`src/rtl/counter_event_capture_pkg.sv`:
```
// Shared definitions for counter event records: tag codes, field widths and
// field offsets. Record layout is {tag, seq, count}, with count at bit 0.
// The seq and tag offsets are measured from the top of the count field.
package counter_event_capture_pkg;

    localparam int unsigned TAG_W = 2;
    localparam int unsigned SEQ_W = 2;
    localparam int unsigned HDR_W = TAG_W + SEQ_W;

    // Offsets of the header fields above the count field.
    localparam int unsigned SEQ_OFS = 0;
    localparam int unsigned TAG_OFS = SEQ_W;

    localparam logic [TAG_W-1:0] TAG_PULSE = 2'b01;
    localparam logic [TAG_W-1:0] TAG_OVF   = 2'b10;
    localparam logic [TAG_W-1:0] TAG_BOTH  = 2'b11;

    // Tag for a cycle's event inputs. Returns 2'b00 only when there is no
    // event, and such a tag is never written into a record.
    function automatic logic [TAG_W-1:0] event_tag(input logic pulse, input logic ovf);
        if (pulse && ovf) begin
            return TAG_BOTH;
        end else if (ovf) begin
            return TAG_OVF;
        end else if (pulse) begin
            return TAG_PULSE;
        end else begin
            return '0;
        end
    endfunction

endpackage

```
`src/rtl/event_fifo.sv`:
```
// Synchronous show-ahead FIFO.
// Ports:
//   clk, rst   : clock, async active-high reset
//   clear      : synchronous flush; takes priority over push and pop
//   push/wdata : write request and data; accepted when not full, or when full
//                with a pop in the same cycle
//   pop        : remove the head entry; ignored when empty
//   rdata      : head entry, or zero when the FIFO is empty
//   full/empty : occupancy flags
//   level      : current occupancy, 0..DEPTH
module event_fifo #(
    parameter int unsigned WIDTH = 16,
    parameter int unsigned DEPTH = 8
) (
    input  logic                     clk,
    input  logic                     rst,
    input  logic                     clear,
    input  logic                     push,
    input  logic [WIDTH-1:0]         wdata,
    input  logic                     pop,
    output logic [WIDTH-1:0]         rdata,
    output logic                     full,
    output logic                     empty,
    output logic [$clog2(DEPTH):0]   level
);

    localparam int unsigned AW = $clog2(DEPTH);

    // Pointers carry one extra wrap bit to tell full from empty.
    logic [AW:0]       wr_ptr;
    logic [AW:0]       rd_ptr;
    logic [WIDTH-1:0]  mem [DEPTH];
    logic              do_push;
    logic              do_pop;

    assign empty   = (wr_ptr == rd_ptr);
    assign full    = ((wr_ptr ^ rd_ptr) == {1'b1, {AW{1'b0}}});
    assign level   = wr_ptr - rd_ptr;
    assign do_pop  = pop & ~empty;
    assign do_push = push & (~full | do_pop);

    // Head is forced to zero when empty so stale entries never leak out.
    assign rdata = empty ? '0 : mem[rd_ptr[AW-1:0]];

    // Pointer update.
    always_ff @(posedge clk or posedge rst) begin
        if (rst) begin
            wr_ptr <= '0;
            rd_ptr <= '0;
        end else if (clear) begin
            wr_ptr <= '0;
            rd_ptr <= '0;
        end else begin
            if (do_push) begin
                wr_ptr <= wr_ptr + (AW+1)'(1);
            end
            if (do_pop) begin
                rd_ptr <= rd_ptr + (AW+1)'(1);
            end
        end
    end

    // Storage; when full with a coincident pop, the write lands in the slot
    // being vacated, which is safe because the head is read before the edge.
    always_ff @(posedge clk) begin
        if (do_push && !clear) begin
            mem[wr_ptr[AW-1:0]] <= wdata;
        end
    end

endmodule

```
`src/rtl/counter_event_capture.sv`:
```
// Captures pulse/overflow events from the counter host as tagged, sequenced,
// timestamped records, buffers them in a show-ahead FIFO and drains them
// through a valid/ready stream. Events lost to a full FIFO are counted.
// Ports:
//   clk, rst                     : clock, async active-high reset
//   capture_en                   : gate for event detection
//   clear                        : synchronous flush of FIFO, drop count, seq
//   count_in, pulse_in, overflow_in : host status sampled every cycle
//   evt_valid, evt_ready, evt_data : record stream {tag, seq, count}
//   fifo_level                   : FIFO occupancy
//   drop_count                   : saturating count of dropped events
module counter_event_capture
    import counter_event_capture_pkg::*;
#(
    parameter int unsigned COUNT_WIDTH = 12,
    parameter int unsigned DEPTH       = 8,
    parameter int unsigned DROP_WIDTH  = 8
) (
    input  logic                         clk,
    input  logic                         rst,
    input  logic                         capture_en,
    input  logic                         clear,
    input  logic [COUNT_WIDTH-1:0]       count_in,
    input  logic                         pulse_in,
    input  logic                         overflow_in,
    output logic                         evt_valid,
    input  logic                         evt_ready,
    output logic [COUNT_WIDTH+3:0]       evt_data,
    output logic [$clog2(DEPTH):0]       fifo_level,
    output logic [DROP_WIDTH-1:0]        drop_count
);

    localparam int unsigned REC_W = COUNT_WIDTH + HDR_W;

    logic              evt;
    logic              pop_fire;
    logic              drop;
    logic              fifo_full;
    logic              fifo_empty;
    logic [SEQ_W-1:0]  seq_q;
    logic [DROP_WIDTH-1:0] drop_q;
    logic [REC_W-1:0]  rec;

    assign evt       = capture_en & (pulse_in | overflow_in);
    assign evt_valid = ~fifo_empty;
    assign pop_fire  = evt_valid & evt_ready;
    // A full FIFO still takes the event if the head leaves in the same cycle.
    assign drop      = evt & fifo_full & ~pop_fire;
    assign drop_count = drop_q;

    // Record assembly from the current cycle's inputs and sequence number.
    always_comb begin
        rec = '0;
        rec[COUNT_WIDTH-1:0]                = count_in;
        rec[COUNT_WIDTH+SEQ_OFS +: SEQ_W]   = seq_q;
        rec[COUNT_WIDTH+TAG_OFS +: TAG_W]   = event_tag(pulse_in, overflow_in);
    end

    // Sequence advances on every event, accepted or dropped; drop count saturates.
    always_ff @(posedge clk or posedge rst) begin
        if (rst) begin
            seq_q  <= '0;
            drop_q <= '0;
        end else if (clear) begin
            seq_q  <= '0;
            drop_q <= '0;
        end else begin
            if (evt) begin
                seq_q <= seq_q + SEQ_W'(1);
            end
            if (drop && (drop_q != '1)) begin
                drop_q <= drop_q + DROP_WIDTH'(1);
            end
        end
    end

    event_fifo #(
        .WIDTH (REC_W),
        .DEPTH (DEPTH)
    ) u_fifo (
        .clk   (clk),
        .rst   (rst),
        .clear (clear),
        .push  (evt),
        .wdata (rec),
        .pop   (pop_fire),
        .rdata (evt_data),
        .full  (fifo_full),
        .empty (fifo_empty),
        .level (fifo_level)
    );

endmodule

```
`config.mk`:
```
export PLATFORM = ihp-sg13g2
export DESIGN_NAME = counter_event_capture
export DESIGN_NICKNAME = d
export VERILOG_FILES = /design/src/rtl/counter_event_capture_pkg.sv /design/src/rtl/event_fifo.sv /design/src/rtl/counter_event_capture.sv
export SDC_FILE = /design/constraint.sdc
export NUM_CORES = 1
export LEC_CHECK = 0
export BUFFER_PORTS_ARGS = -buffer_cell sg13g2_buf_4
export CAP_MARGIN = 20
export CELL_PAD_IN_SITES_DETAIL_PLACEMENT = 0
export CELL_PAD_IN_SITES_GLOBAL_PLACEMENT = 1
export CORE_ASPECT_RATIO = 1.4
export CORE_UTILIZATION = 55
export DETAILED_ROUTE_END_ITERATION = 8
export PLACE_DENSITY_LB_ADDON = 0.1
export SYNTH_ARGS = -nofsm -noshare
export SYNTH_HDL_FRONTEND = slang
export SYNTH_SLANG_ARGS = --single-unit
```
`constraint.sdc`:
```
create_clock -name clk -period 2.4 [get_ports clk]
set_clock_uncertainty 0.1 [all_clocks]
set_input_delay 0.48 -clock clk [delete_from_list [all_inputs] [get_ports clk]]
set_output_delay 0.48 -clock clk [all_outputs]
set_load 0.03 [all_outputs]
```
`ihp-sg13g2_excerpts/config.mk`:
```
# Excerpt of ihp-sg13g2/config.mk
# A value set with ?= is a default, which the design's own settings replace.
export DONT_USE_CELLS += \
sg13g2_lgcp_1 \
sg13g2_sighold \
sg13g2_slgcp_1 \
sg13g2_dfrbp_2
export MIN_ROUTING_LAYER    ?= Metal2
export MAX_ROUTING_LAYER    ?= Metal5
```
`ihp-sg13g2_excerpts/tech.lef`:
```
# Excerpt of ihp-sg13g2/lef/sg13g2_tech.lef
LAYER Metal1
  TYPE ROUTING ;
  DIRECTION HORIZONTAL ;
  PITCH 0.42 ;
  WIDTH 0.16 ;
END Metal1
LAYER Metal2
  TYPE ROUTING ;
  DIRECTION VERTICAL ;
  PITCH 0.48 ;
  WIDTH 0.20 ;
END Metal2
LAYER Metal3
  TYPE ROUTING ;
  DIRECTION HORIZONTAL ;
  PITCH 0.42 ;
  WIDTH 0.20 ;
END Metal3
LAYER Metal4
  TYPE ROUTING ;
  DIRECTION VERTICAL ;
  PITCH 0.48 ;
  WIDTH 0.20 ;
END Metal4
LAYER Metal5
  TYPE ROUTING ;
  DIRECTION HORIZONTAL ;
  PITCH 0.42 ;
  WIDTH 0.20 ;
END Metal5
# Excerpt of ihp-sg13g2/lef/sg13g2_stdcell.lef
SITE CoreSite
  CLASS CORE ;
  SIZE 0.48 BY 3.78 ;
END CoreSite
```
`ihp-sg13g2_excerpts/setRC.tcl`:
```
# Excerpt of ihp-sg13g2/setRC.tcl
# kohm/um and pF/um, for estimates until the routed wires are extracted.
set_layer_rc -layer Metal2 -resistance 2.53519E-03 -capacitance 1.69121E-04
set_layer_rc -layer Metal3 -resistance 1.54329E-03 -capacitance 1.82832E-04
set_layer_rc -layer Metal4 -resistance 6.31424E-04 -capacitance 1.66454E-04
set_layer_rc -layer Metal5 -resistance 6.84051E-04 -capacitance 8.57431E-05
set_wire_rc -signal -resistance 2.07259E-03 -capacitance 1.73072E-04
set_wire_rc -clock -resistance 2.48603E-03 -capacitance 1.44812E-04
```
`ihp-sg13g2_excerpts/cells.lib`:
```
/* Parts of the Liberty data used for synthesis and timing (excerpt, values as in the source).
   Cells: for some kinds of gate, the type with the most total area after synthesis of the first
   run. Some cells of the worst setup path after synthesis of the first run are included. Delay
   tables are given for some arcs of that path, cut to the rows and columns near its slews and
   loads. Where several tables fit an arc's edges, the slowest sets its delay; tables that set no
   delay on this path are left out. Further tables are examples, with their first few index points
   only. Everything else is left out. */
/* ihp-sg13g2/lib/sg13g2_stdcell_typ_1p20V_25C.lib */
library (sg13g2_stdcell_typ_1p20V_25C) {
  delay_model : table_lookup;
  capacitive_load_unit (1,pf);
  leakage_power_unit : "1pW";
  time_unit : "1ns";
  voltage_unit : "1V";
  nom_temperature : 25;
  nom_voltage : 1.2;
  operating_conditions (sg13g2_stdcell_typ_1p20V_25C) {
    process : 1;
    temperature : 25;
    voltage : 1.2;
  }
  power_lut_template (POWER_7x7ds1) {
    variable_1 : input_transition_time;
    variable_2 : total_output_net_capacitance;
  }
  lu_table_template (TIMING_DELAY_7x7ds1) {
    variable_1 : input_net_transition;
    variable_2 : total_output_net_capacitance;
  }
  power_lut_template (passive_POWER_7x1ds1) {
    variable_1 : input_transition_time;
  }
  cell (sg13g2_a21oi_1) {
    area : 9.072;
    cell_leakage_power : 114.477;
    pin (Y) {
      direction : "output";
      function : "!((A1*A2)+B1)";
      max_capacitance : 0.3;
      timing () {
        related_pin : "B1";
        timing_sense : negative_unate;
        timing_type : combinational;
        when : "(A1 * !A2)";
        cell_rise (TIMING_DELAY_7x7ds1) {
          index_1 ("0.0186, 0.0966");
          index_2 ("0.001, 0.0234, 0.039, 0.0648");
          values ( \
            "0.0442518, 0.177882, 0.26846, 0.41776", \
            "0.0714742, 0.213119, 0.303945, 0.453705" \
          );
        }
      }
    }
    pin (A1) {
      direction : "input";
      capacitance : 0.00301392;
    }
    pin (A2) {
      direction : "input";
      capacitance : 0.00304949;
    }
    pin (B1) {
      direction : "input";
      capacitance : 0.00287829;
    }
  }
  cell (sg13g2_buf_2) {
    area : 9.072;
    pin (X) {
      direction : "output";
      function : "A";
      max_capacitance : 0.6;
      timing () {
        related_pin : "A";
        timing_sense : positive_unate;
        timing_type : combinational;
        cell_rise (TIMING_DELAY_7x7ds1) {
          index_1 ("0.0186, 0.0966");
          index_2 ("0.0468, 0.078, 0.1296");
          values ( \
            "0.126202, 0.169967, 0.241918", \
            "0.164723, 0.20844, 0.280341" \
          );
        }
      }
    }
    pin (A) {
      direction : "input";
      capacitance : 0.00261926;
    }
  }
  cell (sg13g2_buf_8) {
    area : 23.5872;
    cell_leakage_power : 692.69;
    pin (X) {
      direction : "output";
      function : "A";
      max_capacitance : 2.4;
    }
    pin (A) {
      direction : "input";
      capacitance : 0.00856578;
    }
  }
  cell (sg13g2_dfrbpq_1) {
    area : 48.9888;
    cell_leakage_power : 510.516;
    pin (Q) {
      direction : "output";
      function : "IQ";
      max_capacitance : 0.3;
      timing () {
        related_pin : "CLK";
        timing_sense : non_unate;
        timing_type : rising_edge;
        cell_rise (TIMING_DELAY_7x7ds1) {
          index_1 ("0.0186, 0.0966");
          index_2 ("0.001, 0.0234");
          values ( \
            "0.156312, 0.221556", \
            "0.193883, 0.259702" \
          );
        }
      }
    }
    pin (CLK) {
      direction : "input";
      capacitance : 0.00276968;
      internal_power () {
        rise_power (passive_POWER_7x1ds1) {
          index_1 ("0.0186, 0.0966, 0.174");
          values ( \
            "0.0110468, 0.0106605, 0.0106869" \
          );
        }
      }
    }
    pin (D) {
      direction : "input";
      capacitance : 0.00141962;
    }
    pin (RESET_B) {
      direction : "input";
      capacitance : 0.00508666;
    }
    ff (IQ,IQN) {
      clear : "RESET_B'";
      clocked_on : "CLK";
      next_state : "D";
    }
  }
  cell (sg13g2_mux2_1) {
    area : 18.144;
    cell_leakage_power : 246.339;
    pin (X) {
      direction : "output";
      function : "(!S*A0)+(S*A1)";
      max_capacitance : 0.3;
      internal_power () {
        related_pin : "S";
        rise_power (POWER_7x7ds1) {
          index_1 ("0.0186, 0.0966, 0.174");
          index_2 ("0.001, 0.0234, 0.039");
          values ( \
            "0.00907677, 0.00945737, 0.00948487", \
            "0.00898543, 0.00934673, 0.00940513", \
            "0.00895423, 0.00924473, 0.00930633" \
          );
        }
      }
    }
    pin (A0) {
      direction : "input";
      capacitance : 0.00278055;
    }
    pin (A1) {
      direction : "input";
      capacitance : 0.00288461;
    }
    pin (S) {
      direction : "input";
      capacitance : 0.00505031;
    }
  }
  cell (sg13g2_xnor2_1) {
    area : 14.5152;
    cell_leakage_power : 194.767;
    pin (Y) {
      direction : "output";
      function : "!(A^B)";
      max_capacitance : 0.3;
    }
    pin (A) {
      direction : "input";
      capacitance : 0.00562179;
    }
    pin (B) {
      direction : "input";
      capacitance : 0.00508831;
    }
  }
  cell (sg13g2_xor2_1) {
    area : 14.5152;
    pin (X) {
      direction : "output";
      function : "(A^B)";
      max_capacitance : 0.3;
      timing () {
        related_pin : "B";
        timing_sense : positive_unate;
        timing_type : combinational;
        when : "!A";
        cell_rise (TIMING_DELAY_7x7ds1) {
          index_1 ("0.0186, 0.0966, 0.174");
          index_2 ("0.001, 0.0234, 0.039, 0.0648");
          values ( \
            "0.0748588, 0.203347, 0.292217, 0.440351", \
            "0.106176, 0.236836, 0.326459, 0.474968", \
            "0.127468, 0.258204, 0.347816, 0.496313" \
          );
        }
      }
    }
    pin (A) {
      direction : "input";
      capacitance : 0.00574527;
    }
    pin (B) {
      direction : "input";
      capacitance : 0.00513561;
    }
  }
}
```
# Yosys cells after proc, flatten, opt, wreduce, memory -nomap -nowiden
# Memories as Yosys holds them, arrays and structs flattened.
# Index checks and enable logic that the tools add are counted.
# totals
n_memories	1
ram_bits	128
wordCells	47
regBits	18
# mem_list
name	words	width	read_ports	rd_clocked_by_memory_dff	wr	line_no	source
u_fifo.mem	8	16	1	0	1	event_fifo.sv:32	logic [WIDTH-1:0] mem [DEPTH];
# classes
mux	14
bitwise_logic	12
reduce_logical	8
eq_ne	3
add_sub_neg	5
# op_table
operator	count
$mux W16	1
$mux W4	4
$mux W8	2
$add A4 B1 Y4 const B	2
$add A8 B1 Y8 const B	1
$mux W2	4
$ne A8 B8 Y1 const B	1
$reduce_bool A2 Y1	4
$and A1 B1 Y1	6
$eq A4 B4 Y1	1
$eq A4 B4 Y1 const B	1
$sub A4 B4 Y4	1
$xor A4 B4 Y4	1
$logic_and A1 B1 Y1	3
$mux W1	3
$not A1 Y1	3
$add A2 B1 Y2 const B	1
$or A1 B1 Y1	2
$logic_not A1 Y1	1

# Logic depth before layout (Yosys ltp)
# Gate-level depths: netlist of the first run.
# logic_depth
word_depth	9
ltp_mapped	9

# Modules after synthesis
# From an unflattened synthesis of the first run, not the netlist that was laid out.
# unflattened
cells_unflattened	540
hier_area_um2	13228.8
# by_module_without_submodules
module	instances	seq_area_each_um2	cells_per_inst	area_each_um2
event_fifo	1	6662.5	483	12263.5
counter_event_capture	1	489.9	57	965.3

# Worst setup path before layout of the first run
# No wires, ideal clock.
# synth_path
path_kind	reg2out
startpoint	register u_fifo.rd_ptr[0]
endpoint	output port evt_data[10]
stages_incl_launch_ff	7
path_slack_ns	0.617
n_path_buf	3
arrival_time_ns	1.203
cell_sequence	dfrbpq_1 buf_2 xor2_1 nor4_1 buf_2 buf_1 a21oi_1
# synth_between
elab_chain_cells	2
elab_cells_between_ends	3
classes_between	eq/ne: 1; mux: 1; memory: 1
# synth_lines
element	line_no	source
start, declared	event_fifo.sv:31	logic [AW:0] rd_ptr;
start signal, assigned	event_fifo.sv:58	rd_ptr <= rd_ptr + (AW+1)'(1);
$mem_v2 Z8 W16 or $eq A4 B4 Y1 (tied branches)	-	
$mux W16 (*)	event_fifo.sv:43	assign rdata = empty ? '0 : mem[rd_ptr[AW-1:0]];
end, declared	counter_event_capture.sv:28	output logic [COUNT_WIDTH+3:0] evt_data,
# Mark *: on every way between the ends. The rest lies on a longest branch, timed or not.

# Worst setup path after layout of the first run
# layout_path
startpoint	register u_fifo.rd_ptr[0]
endpoint	output port fifo_level[3]
# layout_between
elab_chain_cells	1
# layout_lines
element	line_no	source
$sub A4 B4 Y4	event_fifo.sv:38	assign level = wr_ptr - rd_ptr;
end, declared	counter_event_capture.sv:29	output logic [$clog2(DEPTH):0] fifo_level,
# No other way between the ends.

# Use of the excerpt's cells after synthesis of the first run
# synth_cell_usage
lib_cell	count	total_area_um2
dfrbpq_1	146	7152.4
mux2_1	128	2322.4
buf_8	14	330.2
a21oi_1	23	208.7
xnor2_1	14	203.2
xor2_1	10	145.2
buf_2	5	45.4
types not in the excerpt (23)	183	2796.0
all cells	523	13203.4

# Slew, load and delay along the worst setup path after synthesis of the first run
# No wires, ideal clock.
# synth_path_start
path_kind	reg2out
launch_clk_at_ns	0.0000
# synth_path_arcs
lib_cell	pins	edge_in_out	input_transition_ns	load_cap_pF	arc_delay_ns
dfrbpq_1	CLK -> Q	rise -> rise	0.0000	0.0027	0.1522
buf_2	A -> X	rise -> rise	0.0235	0.0577	0.1440
xor2_1	B -> X	rise -> rise	0.1262	0.0353	0.3132
nor4_1	D -> Y	rise -> fall	0.3165	0.0026	0.0892
buf_2	A -> X	fall -> fall	0.0691	0.0270	0.1199
buf_1	A -> X	fall -> fall	0.0543	0.0281	0.1340
a21oi_1	B1 -> Y	fall -> rise	0.0940	0.0300	0.2504
# synth_path_end
arrival_time_ns	1.2029
required_time_ns	1.8200
path_slack_ns	0.6171

==> metrics, run 1 <==
status=finished, violations left; failing checks=max-fanout violations; vias per cell=approximately 6; CTS hold repair buffers=0; RSZ-0062 raised after global routing=no; Metal3 routed WL=9.35 mm; Pins Over Slew Limit=0; Antenna Violating Nets Remaining=0; Synth Register Bits=146; largest net degree at the start of global routing=17; sw power=approximately 1.4 mW; CTS Buf Count=a little under 50; Fin. Hold Viols=0; pins over their fanout limit=1; Max clock buf depth=3; Die Y=about 220 µm; die width=between 150 and 200 µm; Metal4 WL=around 280 µm; Syn Inst Count=roughly 520; CTS root buffer=buf_8; CP Capture Type=primary output; die area=between 0.03 and 0.04 mm²; Setup violations, final=0; Setup Buffers After CTS=0; Starting Density=0.557; Worst Path Max Fanout=8; WL/cell=a little under 30 µm; First-pass DRT Iterations=4; Worst Tran Pin Value=approximately 0.58 ns; maximum vdd ir drop=approximately 6.8 mV; wire length of the first global-routing pass=about 34 mm; area grow syn2layout=20.0%; htree depth=5; crit share post-route=0.942; WP data arrival=approximately 1.7 ns; gr usage total=0.0844; GP Congestion=0.494; commonest non-fill, non-tap cell in the layout=dfrbpq_1; netlist area before placement=around 0.013 mm²; highest-count cells in the layout ignoring fill and taps=dfrbpq_1, mux2_1, tiehi; number of antenna violations at the first check in global routing=0; clock latency on the worst-skew pair=around 0.37 ns; Ant. Diodes=0; Syn Area/Cell=25.2 µm²; Top Layer Used=Metal5; core area=around 0.024 mm²; max cap viols=0; critical path class=reg -> out; wl on Metal2=roughly 12 mm; internal power=roughly 6.2 mW; Clock power frac=0.378; switch share=0.182; clk slew on worst S/H paths=0.03 ns; Via Count=between 4000 and 5000; grt ovf=0; PortBufs=47; vias in the first global route=around 5000; Synth area leaders=dfrbpq_1, mux2_1, mux4_1; final worst slack=roughly 0.14 ns; drt drc=0; pre-CTS WS=about 0.41 ns; post-synth cell types=30; n_taps=0; fraction of layout cells with a size suffix above 1=0.151; Startpoint Class=flop; drt initial violations=between 150 and 200; clock sink count=146; # fillers=roughly 1000; Setup TNS Final=0 ns; final core utilization=0.669; num rows=48; post-layout min period=between 2 and 2.5 ns; max_slew headroom=0.770; sequential power share=0.494; nets@finish=between 700 and 800; min-delay worst type=in -> reg; Yosys top cell by area=dfrbpq_1; area share of the largest cell type after synthesis=0.542; I/O pin total=48; worst path required time=approximately 1.8 ns; Leak=around 610 nW; sequential share of the synthesized area=0.542; synth warn=1; fmax=approximately 440 MHz; power share of the combinational group=0.128; Post-Route WL=around 22 mm; main flop type after synthesis=dfrbpq_1; WHS=around 0.16 ns; CTS tree=built; HPWL Detailed=15.9 mm; Pwr Density=approximately 480 mW/mm²
-- logic make-up after synthesis --
family / count (synthesis) / synth area share
AND/OR/NAND/NOR: 104 / 0.0724
AO/OA/AOI/OAI: 26 / 0.0183
multiplexers: 160 / 0.268
other: 1 / 0.000550
XOR/XNOR: 24 / 0.0264
flip-flops: 146 / 0.542
buffers and inverters: 62 / 0.0724
-- cell usage after synthesis, drive strengths merged (2+ instances only) --
library cell  instances
dfrbpq              146
buf                  55
a21oi                24
inv                   7
and4                  2
nand4                 7
nand2                22
nor2                 24
mux4                 32
xor2                 10
nand3                 6
mux2                128
nor4                  8
o21ai                 2
nand2b               21
xnor2                14
nor3                  6
or2                   3
nor2b                 3
-- critical path: stages, from the launching register on --
cell	delay (ns)
dfrbpq_1	0.31
buf_2	0.22
nor2b_1	0.19
a21oi_1	0.15
nand2_1	0.07
a21oi_1	0.08
xnor2_1	0.15
buf_4	0.16
-- power by group through the flow --
stage | clock network [mW] | registers (mW) | logic [mW]
detailed placement | 0 | 3.77 | 0.967
global route | 3.00 | 3.76 | 1.04
finish | 2.86 | 3.74 | 0.965
global placement | 0 | 3.76 | 0.963
CTS | 2.88 | 3.74 | 0.975
floorplan | 0 | 3.72 | 0.740
-- stage by stage --
step | instance area (µm²) | power [mW] | instances
floorplan | 14100 | 4.46 | 650
global placement | 14300 | 4.72 | 691
detailed placement | 14300 | 4.73 | 691
CTS | 15800 | 7.60 | 754
global route | 15900 | 7.79 | 754
finish | 15900 | 7.56 | 754
-- flip-flops by register name, summed over array words and instances, names as in the netlist --
name,count
u_fifo.mem,128
drop_count,8
u_fifo.rd_ptr,4
u_fifo.wr_ptr,4
seq_q,2
-- timing repair --
action,4_1_cts,5_1_grt
endpoints found under the setup margin,0,5
gates resized for setup,0,2
endpoints found under the hold margin,0,0
-- per-layer routing --
metal | GRT usage | vias up
Metal1 | - | 2329
Metal2 | 0.220 | 2069
Metal3 | 0.128 | 61
Metal4 | 0.000504 | 2
Metal5 | 0 | -
-- worst paths after layout --
path                                   from                 to  slack, ns  cells past startpoint
max in group asynchronous               rst   u_fifo.wr_ptr[2]       1.55                      3
hold / removal                        clear   u_fifo.rd_ptr[3]       0.16                      2
min in group asynchronous               rst   u_fifo.rd_ptr[3]       0.31                      2
setup / recovery           u_fifo.rd_ptr[0]      fifo_level[3]       0.14                      7
hold reg to reg            u_fifo.mem[3][7]   u_fifo.mem[3][7]       0.22                      1
setup reg to reg           u_fifo.rd_ptr[0]  u_fifo.mem[6][11]       0.42                      6
-- layout make-up --
class                      instances  area, µm²  share of cell area
clock buffer                      49       1500              0.0949
clock inverter                    14       76.2             0.00481
inverter                           7       38.1             0.00240
multi-input combinational        314       5090               0.321
sequential                       146       7150               0.451
tie                              128        929              0.0586
timing repair buffer              96       1060              0.0671
Power figures use the tool's default switching activity.
==> inputs of run 2 (changes only) <==
--- a/config.mk
+++ b/config.mk
@@ -10,7 +10,7 @@
 export CELL_PAD_IN_SITES_DETAIL_PLACEMENT = 0
 export CELL_PAD_IN_SITES_GLOBAL_PLACEMENT = 1
 export CORE_ASPECT_RATIO = 1.4
-export CORE_UTILIZATION = 55
+export CORE_UTILIZATION = 52
 export DETAILED_ROUTE_END_ITERATION = 8
 export PLACE_DENSITY_LB_ADDON = 0.1
 export SYNTH_ARGS = -nofsm -noshare
==> constraint.sdc (replaced) <==
create_clock -name clk -period 2.5 [get_ports clk]
set_clock_uncertainty 0.1 [all_clocks]
set_input_delay 0.5 -clock clk [delete_from_list [all_inputs] [get_ports clk]]
set_output_delay 0.5 -clock clk [all_outputs]
set_load 0.03 [all_outputs]
==> run 2 against run 1 <==
Net effect:
- the flow still finishes with violations (max-fanout violations)
- total power decreased by 4.1%
- final cell count unchanged
- register-to-register slack improved by 0.17 ns
- non-clock buffer count unchanged
- critical path depth decreased by 1
- first-iteration DRC count decreased by 8.2%
- combinational power decreased by 3.0%
- clock power decreased by 5%
- largest cell class unchanged
- sequential share of layout area decreased by 0.15 points
- global-route usage decreased by 0.21 points
==> metrics, run 2 (synthesis gave the netlist of run 1 again) <==
Fin. Hold Viols=0; clock latency on the worst-skew pair=approximately 0.36 ns; Post-Route WL=22.4 mm; GP Congestion=between 0.4 and 0.5; Worst Hold Depth=2; CTS tree=built; crit share post-route=0.930; Startpoint Class=flop; clk slew on worst S/H paths=~0.03 ns; Leak=approximately 700 nW; CTS Buf Count=between 40 and 50; Starting Density=0.530; I/O pin total=48; commonest non-fill, non-tap cell in the layout=dfrbpq_1; Ant. Diodes=0; largest net degree at the start of global routing=17; drt drc=0; number of antenna violations at the first check in global routing=0; area grow syn2layout=20.5%; grt ovf=0; clock sink count=approximately 150; CTS root buffer=buf_8; maximum vdd ir drop=4.33 mV; status=finished, violations left; Die Y=about 220 µm; max_slew headroom=0.780; Worst R2R Path Depth=6; vias per cell=~5.8; fmax=roughly 430 MHz; First-pass DRT Iterations=4; failing checks=max-fanout violations; core area=0.0249 mm²; post-layout min period=~2.3 ns; Antenna Violating Nets Remaining=0; num rows=49; critical path class=reg -> out; htree depth=5; Via Count=roughly 4400; n_taps=0; Setup TNS Final=0 ns; Setup Buffers After CTS=0; max cap viols=0; pre-CTS WS=between 0.4 and 0.5 ns; max reg flops=between 100 and 150; nets@finish=between 700 and 800; vias in the first global route=just under 5000; WL/cell=29.7 µm; CP Capture Type=primary output; worst path required time=1.90 ns; drt initial violations=approximately 170; highest-count cells in the layout ignoring fill and taps=dfrbpq_1, mux2_1, tiehi; final worst slack=0.174 ns; RSZ-0062 raised after global routing=no; pins over their fanout limit=1; WP data arrival=around 1.7 ns; min-delay worst type=in -> reg; HPWL Detailed=16.0 mm; die area=0.0379 mm²; Max clock buf depth=3; PortBufs=between 40 and 50; fraction of layout cells with a size suffix above 1=0.159; final instance area=roughly 0.016 mm²; Pwr Density=about 460 mW/mm²; die width=approximately 170 µm; Worst Tran Pin Value=0.552 ns; wire length of the first global-routing pass=35.4 mm; Worst Path Max Fanout=7; Setup violations, final=0; gr usage total=0.0823; Pins Over Slew Limit=0; DP Area=between 0.01 and 0.015 mm²
## run 2: cell types whose count changed in the layout (fill, tap and decap cells not counted)
cell,delta
buf_1,-5
buf_2,+2
buf_4,+1
buf_8,+2
nor4_1,-1
nor4_2,+1
## run 2: layout make-up
class	instances	area (µm²)
Clock inverter	14	76.2
Clock buffer	49	1500
Timing Repair Buffer	96	1110
Tie cell	128	929
Inverter	7	38.1
Fill cell	1136	8990
Sequential cell	146	7150
Multi-Input combinational cell	314	5100
## run 2: worst paths after layout
kind / from / end / slack, ns
worst min-delay path: clear / u_fifo.wr_ptr[1] / 0.20
max in group asynchronous: rst / u_fifo.wr_ptr[2] / 1.62
worst max-delay path: u_fifo.rd_ptr[0] / evt_data[14] / 0.17
worst max register to register: u_fifo.rd_ptr[2] / u_fifo.mem[0][6] / 0.59
min in group asynchronous: rst / u_fifo.wr_ptr[3] / 0.36
worst min register to register: u_fifo.mem[7][1] / u_fifo.mem[7][1] / 0.21
## run 2: what timing repair did
item | CTS | global route
gates resized for setup | 0 | 4
hold buffers | 0 | 0
endpoints found under the setup margin | 0 | 10
## run 2: layer usage
metal,share of wire,vias up,track usage,wire length [µm]
Metal1,-,2328,-,-
Metal2,0.57,2031,0.211,12700
Metal3,0.42,42,0.126,9350
Metal4,0.014,0,0,312
Metal5,0,-,0,0
## run 2: critical path: stages, from the launching register on
cell and delay (ns):
dfrbpq_1 0.29, buf_2 0.26, buf_2 0.25, mux4_1 0.20, nand2b_1 0.06, a21oi_1 0.15
buf_4 0.16
## run 2: where the power goes
part	total, mW	switching [mW]	internal (mW)
Combinational	0.936	0.404	0.532
Sequential	3.59	0.0912	3.49
Clock	2.73	0.821	1.91
Total	7.25	1.32	5.94
## run 2: per-stage QoR
step	hold slack (ns)	utilization	std cells	power, mW
floorplan	0.198	-	650	4.28
global placement	0.208	0.575	691	4.54
detailed placement	0.210	0.575	691	4.55
CTS	0.186	0.638	754	7.29
global route	0.180	0.639	754	7.49
finish	0.203	0.639	754	7.25
==> inputs of run 3 (changes only) <==
--- a/config.mk
+++ b/config.mk
@@ -10,9 +10,11 @@
 export CELL_PAD_IN_SITES_DETAIL_PLACEMENT = 0
 export CELL_PAD_IN_SITES_GLOBAL_PLACEMENT = 1
 export CORE_ASPECT_RATIO = 1.4
-export CORE_UTILIZATION = 52
+export CORE_UTILIZATION = 53
+export CTS_BUF_LIST = sg13g2_buf_8
 export DETAILED_ROUTE_END_ITERATION = 8
 export PLACE_DENSITY_LB_ADDON = 0.1
+export REMOVE_ABC_BUFFERS = 1
 export SYNTH_ARGS = -nofsm -noshare
 export SYNTH_HDL_FRONTEND = slang
 export SYNTH_SLANG_ARGS = --single-unit
==> run 3 against run 2 <==
Net effect:
- the flow still finishes with violations (max-fanout violations)
- sequential share of layout area increased by 1.1 points
- total power decreased by 7.4%
- global-route usage increased by 0.059 points
- highest routed layer unchanged
==> metrics, run 3 (synthesis gave the netlist of run 1 again) <==
Post-Route WL=22.0 mm; # fillers=1192; Leak=666 nW; fmax=432 MHz; Max clock buf depth=3; CTS-repair resized insts=0; die width=between 150 and 200 µm; gr usage total=0.0829; Fin. Hold Viols=0; crit share post-route=0.926; GP Congestion=0.460; Startpoint Class=flop; final worst slack=0.185 ns; largest net degree at the start of global routing=17; htree depth=5; clock sink count=146; Worst Path Max Fanout=8; fin cells=between 700 and 800; wire length of the first global-routing pass=34.6 mm; Via Count=between 4000 and 5000; vias per cell=between 5 and 6; number of antenna violations at the first check in global routing=0; n_taps=0; WHS=about 0.22 ns; highest-count cells in the layout ignoring fill and taps=dfrbpq_1, mux2_1, tiehi; Metal4 WL=124 µm; CTS Buf Count=between 40 and 50; Worst Hold Depth=1; CTS tree=built; Ant. Diodes=0; RSZ-0062 raised after global routing=no; post-layout min period=about 2.3 ns; PortBufs=47; CP dominant cell by count=buf_1; wl on Metal2=~12 mm; max_slew headroom=0.821; grt ovf=0; pins over their fanout limit=1; Metal3 routed WL=~9.5 mm; slowest stage delay, CP=roughly 0.38 ns; drt drc=0; num rows=49; I/O pin total=48; CP Capture Type=primary output; nets@finish=between 700 and 800; min-delay worst type=reg -> reg; die area=0.0373 mm²; Setup violations, final=0; max reg flops=about 130; worst path required time=~1.9 ns; vias in the first global route=4867; crit-path cells=buf_1 -> buf_1 -> mux4_1 -> nand2_1 -> a21oi_1 -> buf_4; WP data arrival=about 1.7 ns; final core utilization=0.631; failing checks=max-fanout violations; status=finished, violations left; clock latency on the worst-skew pair=approximately 0.30 ns; Pins Over Slew Limit=0; critical path class=reg -> out; Setup Buffers After CTS=0; CTS hold repair buffers=0; Die Y=222 µm; area grow syn2layout=17.7%; Pwr Density=432 mW/mm²; commonest non-fill, non-tap cell in the layout=dfrbpq_1; maximum vdd ir drop=~3.3 mV; Worst R2R Path Depth=7; First-pass DRT Iterations=4; WL/cell=29.1 µm; max cap viols=0; Starting Density=0.536; Worst Tran Pin Value=0.449 ns; critical path's slowest cell=buf_1; drt initial violations=163; HPWL Detailed=around 16 mm; pre-CTS WS=0.486 ns; clk slew on worst S/H paths=roughly 0.030 ns; Antenna Violating Nets Remaining=0; placed insts=694; fraction of layout cells with a size suffix above 1=0.141; core area=approximately 0.025 mm²; Setup TNS Final=0 ns; CTS root buffer=buf_8
==> run 3: cell types whose count changed in the layout (fill, tap and decap cells not counted), moves of 2 or more <==
cell	previous run	this run
buf_16	16	0
buf_4	49	47
buf_8	35	51
buf_1	33	48
buf_2	12	2
==> run 3: where the power goes <==
part / switching, mW / internal, mW
combinational: 0.404 / 0.526
clock: 0.745 / 1.45
sequential: 0.0943 / 3.49
==> run 3: layer usage <==
metal	vias up	GRT usage	part of all wire
Metal1	2329	-	-
Metal2	2029	0.215	0.56
Metal3	23	0.127	0.43
Metal4	0	0	0.0056
Metal5	-	0	0
==> run 3: path summary, 6_finish.rpt <==
check,to,slack (ns),startpoint
worst max-delay path,evt_data[14],0.19,u_fifo.rd_ptr[0]
worst min register to register,u_fifo.mem[4][1],0.22,u_fifo.mem[4][1]
min in group asynchronous,u_fifo.rd_ptr[2],0.42,rst
worst max register to register,u_fifo.mem[1][11],0.65,u_fifo.rd_ptr[1]
max in group asynchronous,drop_count[7],1.59,rst
worst min-delay path,u_fifo.mem[4][1],0.22,u_fifo.mem[4][1]
==> run 3: final cells by class <==
class | instances | area (µm²) | share of cell area
multi-input cells | 314 | 5090 | 0.327
tie cells | 128 | 929 | 0.0598
clock inverters | 14 | 76.2 | 0.00491
flip-flops and latches | 146 | 7150 | 0.460
repair buffers | 99 | 1100 | 0.0705
inverters | 7 | 38.1 | 0.00245
clock buffers | 49 | 1160 | 0.0744
==> run 3: stage by stage <==
step / cell area, µm² / power, mW
CTS: 15500 / 6.74
finish: 15500 / 6.71
global route: 15500 / 6.93
floorplan: 13200 / 4.27
detailed placement: 14300 / 4.55
global placement: 14300 / 4.53
==> run 3: critical path: cells and delay by family (launching register included) <==
kind            cells  cell delay, ns
compound gates      1            0.10
buf+inv             3            0.74
flops               1            0.27
mux                 1            0.26
simple gates        1            0.06
